===== src/rtl/iob_axi_m_read_axis_burst.sv =====
// AXI4 read master that streams a beat-aligned memory region out as AXI-Stream.
// Each burst is sized so it always fits in the output FIFO, which lets RREADY stay high for the whole burst.
module iob_axi_m_read_axis_burst #(
    parameter int unsigned AXI_ADDR_W  = 32,
    parameter int unsigned AXI_DATA_W  = 32,
    parameter int unsigned AXI_LEN_W   = 8,
    parameter int unsigned AXI_ID_W    = 1,
    parameter int unsigned MAX_BURST   = 16,
    parameter int unsigned LENGTH_W    = 16,
    parameter int unsigned FIFO_ADDR_W = 4
) (
    input  logic                  clk_i,
    input  logic                  cke_i,
    input  logic                  arst_n_i,
    input  logic [AXI_ADDR_W-1:0] r_addr_i,
    input  logic [LENGTH_W-1:0]   r_length_i,
    input  logic                  r_start_transfer_i,
    output logic                  r_busy_o,
    output logic                  r_error_o,
    output logic [AXI_DATA_W-1:0] axis_out_data_o,
    output logic                  axis_out_valid_o,
    input  logic                  axis_out_ready_i,
    output logic                  axis_out_last_o,
    output logic [AXI_ADDR_W-1:0] axi_araddr_o,
    output logic                  axi_arvalid_o,
    input  logic                  axi_arready_i,
    output logic [AXI_ID_W-1:0]   axi_arid_o,
    output logic [AXI_LEN_W-1:0]  axi_arlen_o,
    output logic [2:0]            axi_arsize_o,
    output logic [1:0]            axi_arburst_o,
    output logic                  axi_arlock_o,
    output logic [3:0]            axi_arcache_o,
    output logic [3:0]            axi_arqos_o,
    input  logic [AXI_DATA_W-1:0] axi_rdata_i,
    input  logic [1:0]            axi_rresp_i,
    input  logic                  axi_rvalid_i,
    output logic                  axi_rready_o,
    input  logic [AXI_ID_W-1:0]   axi_rid_i,
    input  logic                  axi_rlast_i
);
    localparam int unsigned BYTES = AXI_DATA_W / 8;
    localparam int unsigned SIZE  = $clog2(BYTES);
    localparam int unsigned DEPTH = 2 ** FIFO_ADDR_W;
    localparam int unsigned LVL_W = FIFO_ADDR_W + 1;
    localparam int unsigned W_A   = (LENGTH_W + 1 > 14) ? LENGTH_W + 1 : 14;
    localparam int unsigned W_B   = (LVL_W + 1 > AXI_LEN_W + 2) ? LVL_W + 1 : AXI_LEN_W + 2;
    localparam int unsigned CNT_W = (W_A > W_B) ? W_A : W_B;

    typedef enum logic [2:0] {IDLE, CALC, ADDR, DATA, DRAIN} state_t;

    state_t                state_q, state_d;
    logic [AXI_ADDR_W-1:0] addr_q, addr_d;
    logic [LENGTH_W-1:0]   rem_q, rem_d;
    logic [CNT_W-1:0]      blen_q, blen_d;
    logic [AXI_ADDR_W-1:0] araddr_q, araddr_d;
    logic [AXI_LEN_W-1:0]  arlen_q, arlen_d;
    logic                  arvalid_q, arvalid_d;
    logic                  rready_q, rready_d;
    logic                  busy_q, busy_d;
    logic                  error_q, error_d;

    logic [AXI_DATA_W-1:0]  mem_data [DEPTH];
    logic                   mem_last [DEPTH];
    logic [FIFO_ADDR_W-1:0] wr_ptr_q, rd_ptr_q;
    logic [LVL_W-1:0]       level_q, level_d;
    logic                   out_valid_q;

    logic                   push_c, pop_c, last_in_c;
    logic [12:0]            to_4k_bytes_c;
    logic [CNT_W-1:0]       beats_4k_c, rem_ext_c, max_burst_c, blen_c, free_c;
    logic                   unused_rid;

    assign unused_rid = ^axi_rid_i;

    // Burst sizing: smallest of remaining length, burst cap and distance to the 4 KiB page end
    assign to_4k_bytes_c = 13'h1000 - {1'b0, addr_q[11:0]};
    assign beats_4k_c    = CNT_W'(to_4k_bytes_c >> SIZE);
    assign rem_ext_c     = CNT_W'(rem_q);
    assign max_burst_c   = CNT_W'(MAX_BURST);
    assign free_c        = CNT_W'(DEPTH) - CNT_W'(level_q);

    always_comb begin
        blen_c = rem_ext_c;
        if (max_burst_c < blen_c) blen_c = max_burst_c;
        if (beats_4k_c < blen_c)  blen_c = beats_4k_c;
    end

    // FIFO control; a full FIFO still accepts a beat when the head pops in the same cycle
    assign pop_c     = cke_i && out_valid_q && axis_out_ready_i;
    assign push_c    = cke_i && (state_q == DATA) && rready_q && axi_rvalid_i
                       && ((level_q != LVL_W'(DEPTH)) || pop_c);
    assign last_in_c = axi_rlast_i && (rem_q == '0);
    assign level_d   = level_q + LVL_W'(push_c) - LVL_W'(pop_c);

    always_comb begin
        state_d   = state_q;
        addr_d    = addr_q;
        rem_d     = rem_q;
        blen_d    = blen_q;
        araddr_d  = araddr_q;
        arlen_d   = arlen_q;
        arvalid_d = arvalid_q;
        rready_d  = rready_q;
        busy_d    = busy_q;
        error_d   = error_q;
        unique case (state_q)
            IDLE: begin
                if (r_start_transfer_i && (r_length_i != '0)) begin
                    addr_d  = r_addr_i & ~AXI_ADDR_W'(BYTES - 1);
                    rem_d   = r_length_i;
                    error_d = 1'b0;
                    busy_d  = 1'b1;
                    state_d = CALC;
                end
            end
            CALC: begin
                if (free_c >= blen_c) begin
                    blen_d    = blen_c;
                    araddr_d  = addr_q;
                    arlen_d   = AXI_LEN_W'(blen_c - CNT_W'(1));
                    arvalid_d = 1'b1;
                    state_d   = ADDR;
                end
            end
            ADDR: begin
                if (axi_arready_i) begin
                    arvalid_d = 1'b0;
                    rready_d  = 1'b1;
                    rem_d     = rem_q - LENGTH_W'(blen_q);
                    addr_d    = addr_q + (AXI_ADDR_W'(blen_q) << SIZE);
                    state_d   = DATA;
                end
            end
            DATA: begin
                if (axi_rvalid_i) begin
                    if (axi_rresp_i != 2'b00) error_d = 1'b1;
                    if (axi_rlast_i) begin
                        rready_d = 1'b0;
                        state_d  = (rem_q != '0) ? CALC : DRAIN;
                    end
                end
            end
            DRAIN: begin
                if (level_q == '0) begin
                    busy_d  = 1'b0;
                    state_d = IDLE;
                end
            end
            default: state_d = IDLE;
        endcase
    end

    always_ff @(posedge clk_i or negedge arst_n_i) begin
        if (!arst_n_i) begin
            state_q   <= IDLE;
            addr_q    <= '0;
            rem_q     <= '0;
            blen_q    <= '0;
            araddr_q  <= '0;
            arlen_q   <= '0;
            arvalid_q <= 1'b0;
            rready_q  <= 1'b0;
            busy_q    <= 1'b0;
            error_q   <= 1'b0;
        end else if (cke_i) begin
            state_q   <= state_d;
            addr_q    <= addr_d;
            rem_q     <= rem_d;
            blen_q    <= blen_d;
            araddr_q  <= araddr_d;
            arlen_q   <= arlen_d;
            arvalid_q <= arvalid_d;
            rready_q  <= rready_d;
            busy_q    <= busy_d;
            error_q   <= error_d;
        end
    end

    always_ff @(posedge clk_i or negedge arst_n_i) begin
        if (!arst_n_i) begin
            wr_ptr_q    <= '0;
            rd_ptr_q    <= '0;
            level_q     <= '0;
            out_valid_q <= 1'b0;
        end else if (cke_i) begin
            if (push_c) wr_ptr_q <= wr_ptr_q + FIFO_ADDR_W'(1);
            if (pop_c)  rd_ptr_q <= rd_ptr_q + FIFO_ADDR_W'(1);
            level_q     <= level_d;
            out_valid_q <= (level_d != '0);
        end
    end

    // Storage array needs no reset; validity comes from the level counter
    always_ff @(posedge clk_i) begin
        if (push_c) begin
            mem_data[wr_ptr_q] <= axi_rdata_i;
            mem_last[wr_ptr_q] <= last_in_c;
        end
    end

    assign axis_out_data_o  = mem_data[rd_ptr_q];
    assign axis_out_valid_o = out_valid_q;
    assign axis_out_last_o  = out_valid_q & mem_last[rd_ptr_q];

    assign r_busy_o      = busy_q;
    assign r_error_o     = error_q;
    assign axi_araddr_o  = araddr_q;
    assign axi_arvalid_o = arvalid_q;
    assign axi_arlen_o   = arlen_q;
    assign axi_rready_o  = rready_q;
    assign axi_arid_o    = '0;
    assign axi_arsize_o  = 3'(SIZE);
    assign axi_arburst_o = 2'b01;
    assign axi_arlock_o  = 1'b0;
    assign axi_arcache_o = 4'd2;
    assign axi_arqos_o   = 4'd0;

endmodule


===== config.mk =====
export PLATFORM = ihp-sg13g2
export DESIGN_NAME = iob_axi_m_read_axis_burst
export DESIGN_NICKNAME = d
export VERILOG_FILES = /design/src/rtl/iob_axi_m_read_axis_burst.sv
export SDC_FILE = /design/constraint.sdc
export NUM_CORES = 1
export LEC_CHECK = 0
export BUFFER_PORTS_ARGS = -buffer_cell sg13g2_buf_2
export CAP_MARGIN = 20
export CORE_MARGIN = 20
export CORE_UTILIZATION = 54
export CTS_CLUSTER_SIZE = 6
export DETAILED_ROUTE_END_ITERATION = 8
export GPL_ROUTABILITY_DRIVEN = 0
export PLACE_DENSITY_LB_ADDON = 0.08
export RECOVER_POWER = 50
export SYNTH_ARGS = -nofsm -noshare
export SYNTH_HDL_FRONTEND = slang
export SYNTH_SLANG_ARGS = --single-unit

===== constraint.sdc =====
create_clock -name clk_i -period 2 [get_ports clk_i]
set_input_delay 0.1 -clock clk_i [delete_from_list [all_inputs] [get_ports clk_i]]
set_output_delay 0.1 -clock clk_i [all_outputs]
set_load 0.01 [all_outputs]

; After elaboration in Yosys (flattened, before gate mapping)
; Memory sizes are Yosys's and may differ from the RTL's.
; Index checks and enable logic that the tools add are counted.
[word_totals]
mem_bits_rw = 528
ff_bits = 125
input_bits = 91
memories = 2
wordCells = 103
out_inout_bits = 93
[classes]
add_sub_neg = 9
magnitude_cmp = 3
n_reduce_logical = 30
muxes = 32
n_eq_ne = 12
n_bitwise = 1
[mem_list]
columns = memory, depth, word_bits, rd, rd_clocked_by_memory_dff, write_ports, line_no
row1 = mem_data, 16, 32, 1, 0, 1, 62  ; logic [AXI_DATA_W-1:0] mem_data [DEPTH];
row2 = mem_last, 16, 1, 1, 0, 1, 63  ; logic mem_last [DEPTH];
[ops]
columns = operator, count
row1 = $mux 16, 4
row2 = $mux 32, 2
row3 = $pmux 32 s2, 1
row4 = $add 32x18->32, 1
row5 = $pmux 16 s2, 1
row6 = $reduce_bool 16->1, 2
row7 = $mux 3, 7
row8 = $ge 17x16->1, 1
row9 = $logic_not 16->1, 1
row10 = $lt 11x16->1, 1
row11 = $lt 5x16->1 const A, 1
row12 = $sub 16x16->16, 1
row13 = $pmux 3 s5, 1
row14 = $sub 13x12->13 const A, 1
row15 = $mux 1, 12
row16 = $ne 2x2->1 const B, 6
row17 = $reduce_and 4->1, 3
row18 = $reduce_bool 2->1, 6
row19 = $reduce_and 5->1, 2
row20 = $add 4x1->4 const B, 2
row21 = $logic_and 1x1->1, 8
row22 = $pmux 1 s2, 4
row23 = $sub 8x1->8 const B, 1
row24 = $reduce_and 7->1, 1
row25 = 15 further kinds, 17

; Logic depth before layout (Yosys ltp)
; Gate-level depths: netlist of run 1.
[logic_depth]
word_depth = 8
depth_mapped = 15
ltp_nobuf = 9

; Worst setup path before layout of run 1
; OpenSTA, ideal clock, no wires.
[synth_path]
kind = reg2reg
startpoint = register rem_q[12]
endpoint = register arlen_q[6], in the netlist axi_arlen_o[6]
setup_slack_ps = 137
arrival_ps = 1741
path_buffers = 5
required_ps = 1878
synth_period_minus_slack_ps = 1863
path_stages_with_launch = 15
setup_time_ps = 122
cell_sequence = dfrbpq_1 -> buf_4 -> nor4_2 -> nand4_1 -> buf_4 -> buf_16 -> a221oi_1 -> and3_1 -> a221oi_1 -> a21o_2 -> o21ai_1 -> a21o_2 -> buf_16 -> buf_16 -> mux2_1
[synth_via]
elab_chain_cells = 6
word_cells_on_any_way = 7
cone_classes = add/sub: 1 / order compare: 3 / mux: 2 / reduce/logical: 1
[synth_rtl]
columns = item, line_no
row1 = start: declaration, 53  ; logic [LENGTH_W-1:0] rem_q, rem_d;
row2 = start signal: assignment, 168  ; rem_q <= rem_d;
row3 = $lt 5x16->1, 84  ; if (max_burst_c < blen_c) blen_c = max_burst_c;
row4 = $mux 16 (*), 84
row5 = $lt 11x16->1, 85  ; if (beats_4k_c < blen_c) blen_c = beats_4k_c;
row6 = $mux 16 (*), 85
row7 = $ge 17x16->1, 117  ; if (free_c >= blen_c) begin
row8 = $reduce_and 3->1 (no line), --
row9 = end signal: assignment, 171  ; arlen_q <= arlen_d;
row10 = end: declaration, 56  ; logic [AXI_LEN_W-1:0] arlen_q, arlen_d;
; Every way passes the cells marked *; elsewhere a longest branch is shown, timed or not.
; A chain may end at the register's enable or synchronous reset.

; Final worst setup path of run 1
[layout_path]
startpoint = register rem_q[11]
endpoint = register araddr_q[31], in the netlist axi_araddr_o[31]
[layout_via]
elab_chain_cells = 6
[layout_rtl]
columns = item, line_no
row1 = $lt 5x16->1, 84
row2 = $mux 16 (*), 84
row3 = $lt 11x16->1, 85
row4 = $mux 16 (*), 85
row5 = $ge 17x16->1 (*), 117
row6 = $reduce_and 3->1 (no line) (*), --
row7 = end signal: assignment, 170  ; araddr_q <= araddr_d;
row8 = end: declaration, 55  ; logic [AXI_ADDR_W-1:0] araddr_q, araddr_d;
; Marks and branches as above.

==> results.py, run 1 <==
metrics = {
    "timing": {
        "tightest_slew_ns": 0.362,
        "hold_violations": 0,
        "maxClockFrequency_ghz": 0.502,
        "slew-limit-headroom_pct": 85.6,
        "maxSlewViolCount": 0,
        "finClkSkew_ns": 0.0110,
        "drv_fanout": 1,
        "rsz0062_at_grt": "yes",
        "whs_ns": 0.0511,
        "setup_viol": 0,
        "period_needed_ns": 1.99,
        "post-route-period-util_pct": 99.5,
    },
    "placed_design": {
        "hpwl_mm": 77.6,
        "portBuffers": 163,
        "dp_cells": 2983,
    },
    "flow_run": {
        "cap_violations": 0,
    },
    "synth": {
        "syn_area_per_cell_sq_um": 25.2,
        "synth_top_area_share_pct": 55.7,
        "yosysUniqueCellTypes": 39,
        "netlist_top_cells_area": "dfrbpq_1 56%, mux2_1 19%, mux4_1 11%",
        "ys_warn_count": 1,
        "ys_ff_latch": 635,
        "synth_top_area_cell": "dfrbpq_1",
        "synthFlopType": "dfrbpq_1",
        "synth_cells": 2211,
        "synth.yosys.seq_area_share_pct": 55.7,
        "syn_area_sq_um": 55800,
    },
    "worst_setup_path": {
        "crit_arrival_ns": 2.22,
        "path_max_fanout": 7,
        "worstSetupPathType": "flop to flop",
        "startpoint_type": "flop",
        "end_kind": "flop",
        "worstPathRequired_ns": 2.23,
    },
    "global_route": {
        "grt_overflow": 0,
        "first_global_vias": 21000,
        "antenna_found_initial": 0,
        "grt_use_total_pct": 10.3,
        "grt_pass1_wl_mm": 159,
        "grt_max_degree": 17,
    },
    "floorplan": {
        "fp.dieH_um": 362,
        "io_pins": 184,
        "row_count": 84,
        "dieArea_sq_um": 131000,
        "core-area_sq_um": 102000,
        "n_tap_cell": 0,
        "initial_core_util_pct": 54.7,
        "die_w_um": 362,
    },
    "clock_network": {
        "cts_root_buf": "buf_16",
        "clkLatencyLatePin_ns": 0.35,
        "cts_made_buffers": 123,
        "tritoncts": "built",
        "path_clk_slew_ns": 0.02,
        "cts_max_level": 4,
        "cts_buffer_depth": 3,
        "cts.sinks": 635,
    },
    "layout": {
        "instances_no_fill": 3207,
        "multiInputGateArea_sq_um": 21700,
        "final_core_util_pct": 67.8,
        "n_fill_cell": 4342,
        "regArea_sq_um": 31100,
        "diodes": 0,
        "final_nets": 3293,
        "layout-drive-gt1-share_pct": 12.8,
        "syn2layout_area_growth_pct": 23.9,
    },
    "routing": {
        "wl_per_cell_um": 32.7,
        "vias": 19600,
        "ant_nets": 0,
        "wl_mm": 105,
        "route.detailed.drc": 0,
        "via_per_inst": 6.11,
        "first_pass_iters": 4,
        "drtIter0Drc": 850,
    },
    "pwr": {
        "vdd_drop_max_uv": 10100,
        "p_leak_nw": 2600,
        "power_density_nw_per_um2": 600,
    },
    "status": {
        "violations": "max-fanout violations",
        "status": "complete, but fails checks",
    },
    "hold_path": {
        "hold_path_class": "input pin to flop",
    },
}
## worst max-delay path, cell delays in order (launching register included)
cell,delay (ns)
dfrbpq_2,0.18
nor4_2,0.16
nand4_1,0.12
buf_4,0.12
a221oi_1,0.18
and3_1,0.18
a221oi_1,0.08
a21o_2,0.17
o21ai_1,0.11
a21o_2,0.19
buf_8,0.12
buf_2,0.10
mux2_1,0.15
## sequential cells by signal, indices dropped and copies added (netlist names)
signal / cells
mem_data: 512
addr_q: 30
axi_araddr_o: 30
mem_last: 16
rem_q: 16
axi_arlen_o: 5
blen_q: 5
level_q: 5
rd_ptr_q: 4
wr_ptr_q: 4
state_q: 3
axi_arvalid_o: 1
axi_rready_o: 1
axis_out_valid_o: 1
r_busy_o: 1
r_error_o: 1
## power by group
| part | switching [mW] | total, mW | internal (mW) |
|---|---|---|---|
| Clock | 4.11 | 13.4 | 9.33 |
| Sequential | 0.670 | 19.5 | 18.8 |
| Combinational | 3.31 | 8.58 | 5.27 |
## routing by layer
metal,GRT usage (%),wire length (um),vias to the layer above
Metal5,0,6,-
Metal4,0.238,2250,2
Metal3,16.6,46300,341
Metal2,25.3,56400,9124
Metal1,-,-,10100
## cell usage in the layout (no fill, tap or decap), types with 18 or more instances in the layout
| cell | instances |
|---|---|
| nor3_1 | 21 |
| a22oi_1 | 32 |
| o21ai_1 | 86 |
| xnor2_1 | 19 |
| buf_16 | 133 |
| mux4_1 | 165 |
| nand4_1 | 18 |
| mux2_1 | 572 |
| nor2_1 | 43 |
| nand2b_1 | 20 |
| buf_8 | 27 |
| tiehi | 531 |
| inv_1 | 34 |
| dlygate4sd3_1 | 67 |
| buf_4 | 39 |
| nand3_1 | 37 |
| buf_2 | 182 |
| dfrbpq_1 | 629 |
| nand2_1 | 49 |
| a21oi_1 | 40 |
| buf_1 | 308 |
## kinds of logic (layout without fill, tap and decap cells)
family | Yosys count | count (layout) | share of synthesized area, %
AND/OR/NAND/NOR | 282 | 282 | 4.69
flip-flops | 635 | 635 | 55.7
multiplexers | 737 | 737 | 29.9
other | 2 | 545 | 0.0260
AO/OA/AOI/OAI | 191 | 191 | 3.47
XOR/XNOR | 27 | 27 | 0.702
buffers and inverters | 337 | 790 | 5.53
## metrics by stage
| step | setup WS [ns] | power [mW] | area, sq um | setup TNS (ns) |
|---|---|---|---|---|
| after floorplan | 0.137 | 26.3 | 59800 | 0 |
| after global placement | -0.112 | 27.9 | 62000 | -2.85 |
| after detailed placement | -0.147 | 28.0 | 62000 | -5.80 |
| after CTS | 0.00469 | 41.5 | 69000 | 0 |
| after global routing | -0.0824 | 42.7 | 69100 | -5.01 |
| final | 0.00905 | 41.5 | 69100 | 0 |
## what timing repair did
item	in CTS	in global routing
setup buffers	2	25
cloned	0	0
hold endpoints to repair	116	0
pin swaps	5	19
resized for setup	11	35
hold buffers	67	0
endpoints found under the setup margin	88	271
## path summary, 6_finish.rpt
check	from	to	slack (ns)	cells past startpoint
max reg2reg	rem_q[11]	axi_araddr_o[31]	0.009	12
min reg2reg	axi_arvalid_o	axi_arvalid_o	0.30	2
max in group asynchronous	arst_n_i	wr_ptr_q[0]	0.92	4
max	rem_q[11]	axi_araddr_o[31]	0.009	12
min in group asynchronous	arst_n_i	axi_araddr_o[31]	0.48	2
min	r_start_transfer_i	r_error_o	0.05	4
## synth_stat cells (all sizes together) (30+ instances only)
master  instances
buf           304
o21ai          86
mux2          572
a22oi          32
dfrbpq        635
nor3           30
nor2           48
inv            33
nand3          37
nand2          50
a21oi          40
mux4          165
## final cells by class
type | instances | area share (%)
Sequential cell | 635 | 45.0
Multi-Input combinational cell | 1237 | 31.3
Timing Repair Buffer | 627 | 9.21
Clock buffer | 129 | 8.46
Tie cell | 545 | 5.72
Inverter | 33 | 0.260
Clock inverter | 1 | 0.00787
Note: power is estimated with default switching activity, not from simulation.
==> run 2, diff against run 1 <==
--- a/config.mk
+++ b/config.mk
@@ -6,7 +6,7 @@
 export NUM_CORES = 1
 export LEC_CHECK = 0
 export BUFFER_PORTS_ARGS = -buffer_cell sg13g2_buf_2
-export CAP_MARGIN = 20
+export CORE_ASPECT_RATIO = 2
 export CORE_MARGIN = 20
 export CORE_UTILIZATION = 54
 export CTS_CLUSTER_SIZE = 6
==> results.py, run 2 (synthesis gave the netlist of run 1 again) <==
metrics = {
    "layout": {
        "stdcell_area_sq_um": 69000,
        "diodes": 0,
        "final_core_util_pct": 67.6,
        "final_nets": 3275,
        "most-common-layout-cells": "629 x dfrbpq_1, 572 x mux2_1, 531 x tiehi",
        "syn2layout_area_growth_pct": 23.7,
        "n_fill_cell": 4333,
        "final_common_cell": "dfrbpq_1",
        "regArea_sq_um": 31100,
        "instances_no_fill": 3189,
        "largest_reg_flops": 512,
        "multiInputGateArea_sq_um": 21600,
        "largest-register": "mem_data",
        "layout-drive-gt1-share_pct": 12.5,
    },
    "status": {
        "violations": "max-fanout violations",
        "status": "complete, but fails checks",
    },
    "timing": {
        "rsz0062_at_grt": "yes",
        "period_needed_ns": 1.97,
        "maxClockFrequency_ghz": 0.508,
        "tightest_slew_ns": 0.467,
        "maxSlewViolCount": 0,
        "hold_violations": 0,
        "post-route-period-util_pct": 98.4,
        "fin_ws_ns": 0.0316,
        "slew-limit-headroom_pct": 81.4,
        "finClkSkew_ns": 0.00861,
        "setup_viol": 0,
        "drv_fanout": 1,
    },
    "worst_setup_path": {
        "crit_chain": "nor3_2, buf_1, and4_1, o21ai_1, nor2_1, a221oi_1, a21o_2, o21ai_1, a21o_2, buf_8, buf_2, mux2_1",
        "worstPathRequired_ns": 2.22,
        "path_max_fanout": 8,
        "end_kind": "flop",
        "startpoint_type": "flop",
        "slowest_delay_ns": 0.24,
        "crit_arrival_ns": 2.19,
        "worstSetupPathType": "flop to flop",
        "r2r-start": "rem_q[9]",
        "crit_path_top_delay_cell": "and4_1",
        "startpoint": "rem_q[9]",
    },
    "global_route": {
        "grt_max_degree": 17,
        "grt_pass1_wl_mm": 166,
        "first_global_vias": 20900,
        "grt_use_total_pct": 10.9,
        "grt_overflow": 0,
        "antenna_found_initial": 0,
    },
    "placed_design": {
        "dp_cells": 2961,
        "post-place-ws_ns": -0.0141,
        "hpwl_mm": 83.8,
        "placedInstanceArea_sq_um": 61700,
        "portBuffers": 163,
    },
    "pwr": {
        "power_density_nw_per_um2": 602,
        "vdd_drop_max_uv": 15300,
        "p_leak_nw": 2620,
        "total_power_mw": 41.6,
    },
    "floorplan": {
        "die_w_um": 267,
        "core-area_sq_um": 102000,
        "row_count": 119,
        "n_tap_cell": 0,
        "dieArea_sq_um": 132000,
        "initial_core_util_pct": 54.7,
        "io_pins": 184,
        "fp.dieH_um": 495,
    },
    "clock_network": {
        "clkLatencyLatePin_ns": 0.35,
        "tritoncts": "built",
        "cts_root_buf": "buf_16",
        "cts_buffer_depth": 3,
        "cts_made_buffers": 123,
        "path_clk_slew_ns": 0.02,
        "cts_max_level": 4,
        "cts.sinks": 635,
    },
    "routing": {
        "vias": 20100,
        "wl_mm": 111,
        "first_pass_iters": 4,
        "wl_per_cell_um": 34.7,
        "drtIter0Drc": 1158,
        "ant_nets": 0,
        "via_per_inst": 6.31,
        "route.detailed.drc": 0,
    },
    "flow_run": {
        "cap_violations": 0,
    },
    "hold_path": {
        "min-delay-start": "cke_i",
        "hold_path_class": "input pin to flop",
    },
}
run 2: area by class of cell:
| class | count | area share, % |
|---|---|---|
| Sequential cell | 635 | 45.1 |
| Multi-Input combinational cell | 1237 | 31.4 |
| Timing Repair Buffer | 609 | 9.08 |
| Clock buffer | 129 | 8.48 |
| Tie cell | 545 | 5.73 |
| Inverter | 33 | 0.260 |
| Clock inverter | 1 | 0.00789 |
run 2: power breakdown:
part / switching (mW) / total, mW / internal [mW]
Clock: 4.17 / 13.5 / 9.33
Sequential: 0.674 / 19.5 / 18.8
Combinational: 3.39 / 8.58 / 5.19
run 2: layer usage:
metal   GRT usage (%)  routed length, um
Metal2           30.5              65300
Metal3           14.6              42200
Metal4          0.355               3340
Metal5              0                  5
run 2: per-stage QoR:
stage | hold slack [ns] | TNS (ns)
after CTS | 0.0306 | 0
after global placement | 0.278 | 0
after global routing | 0.0759 | -5.97
after floorplan | 0.197 | 0
final | 0.103 | 0
after detailed placement | 0.289 | -0.0208
run 2: repair_timing:
action                                  CTS  global route
endpoints found under the hold margin   136             0
gates cloned                              0             0
hold buffers                             79             0
setup buffers                             1            18
endpoints found under the setup margin   26           181
pin swaps                                 2            15
resized for setup                         3            16
run 2: worst paths after layout:
kind / end / slack, ns / cells past startpoint
setup / recovery: axi_araddr_o[30] / 0.03 / 12
hold / removal: axis_out_valid_o / 0.10 / 3
setup reg to reg: axi_araddr_o[30] / 0.03 / 12
hold reg to reg: wr_ptr_q[0] / 0.29 / 1
max in group asynchronous: axi_araddr_o[21] / 1.10 / 4
min in group asynchronous: axi_araddr_o[6] / 0.28 / 2
run 2: critical path: cells and delay by family, from the launching register on:
kind                   cells  cell delay, ns
AO/OA/AOI/OAI              5            0.69
AND/OR/NAND/NOR            3            0.47
buffers and inverters      3            0.34
flip-flops                 1            0.20
multiplexers               1            0.16
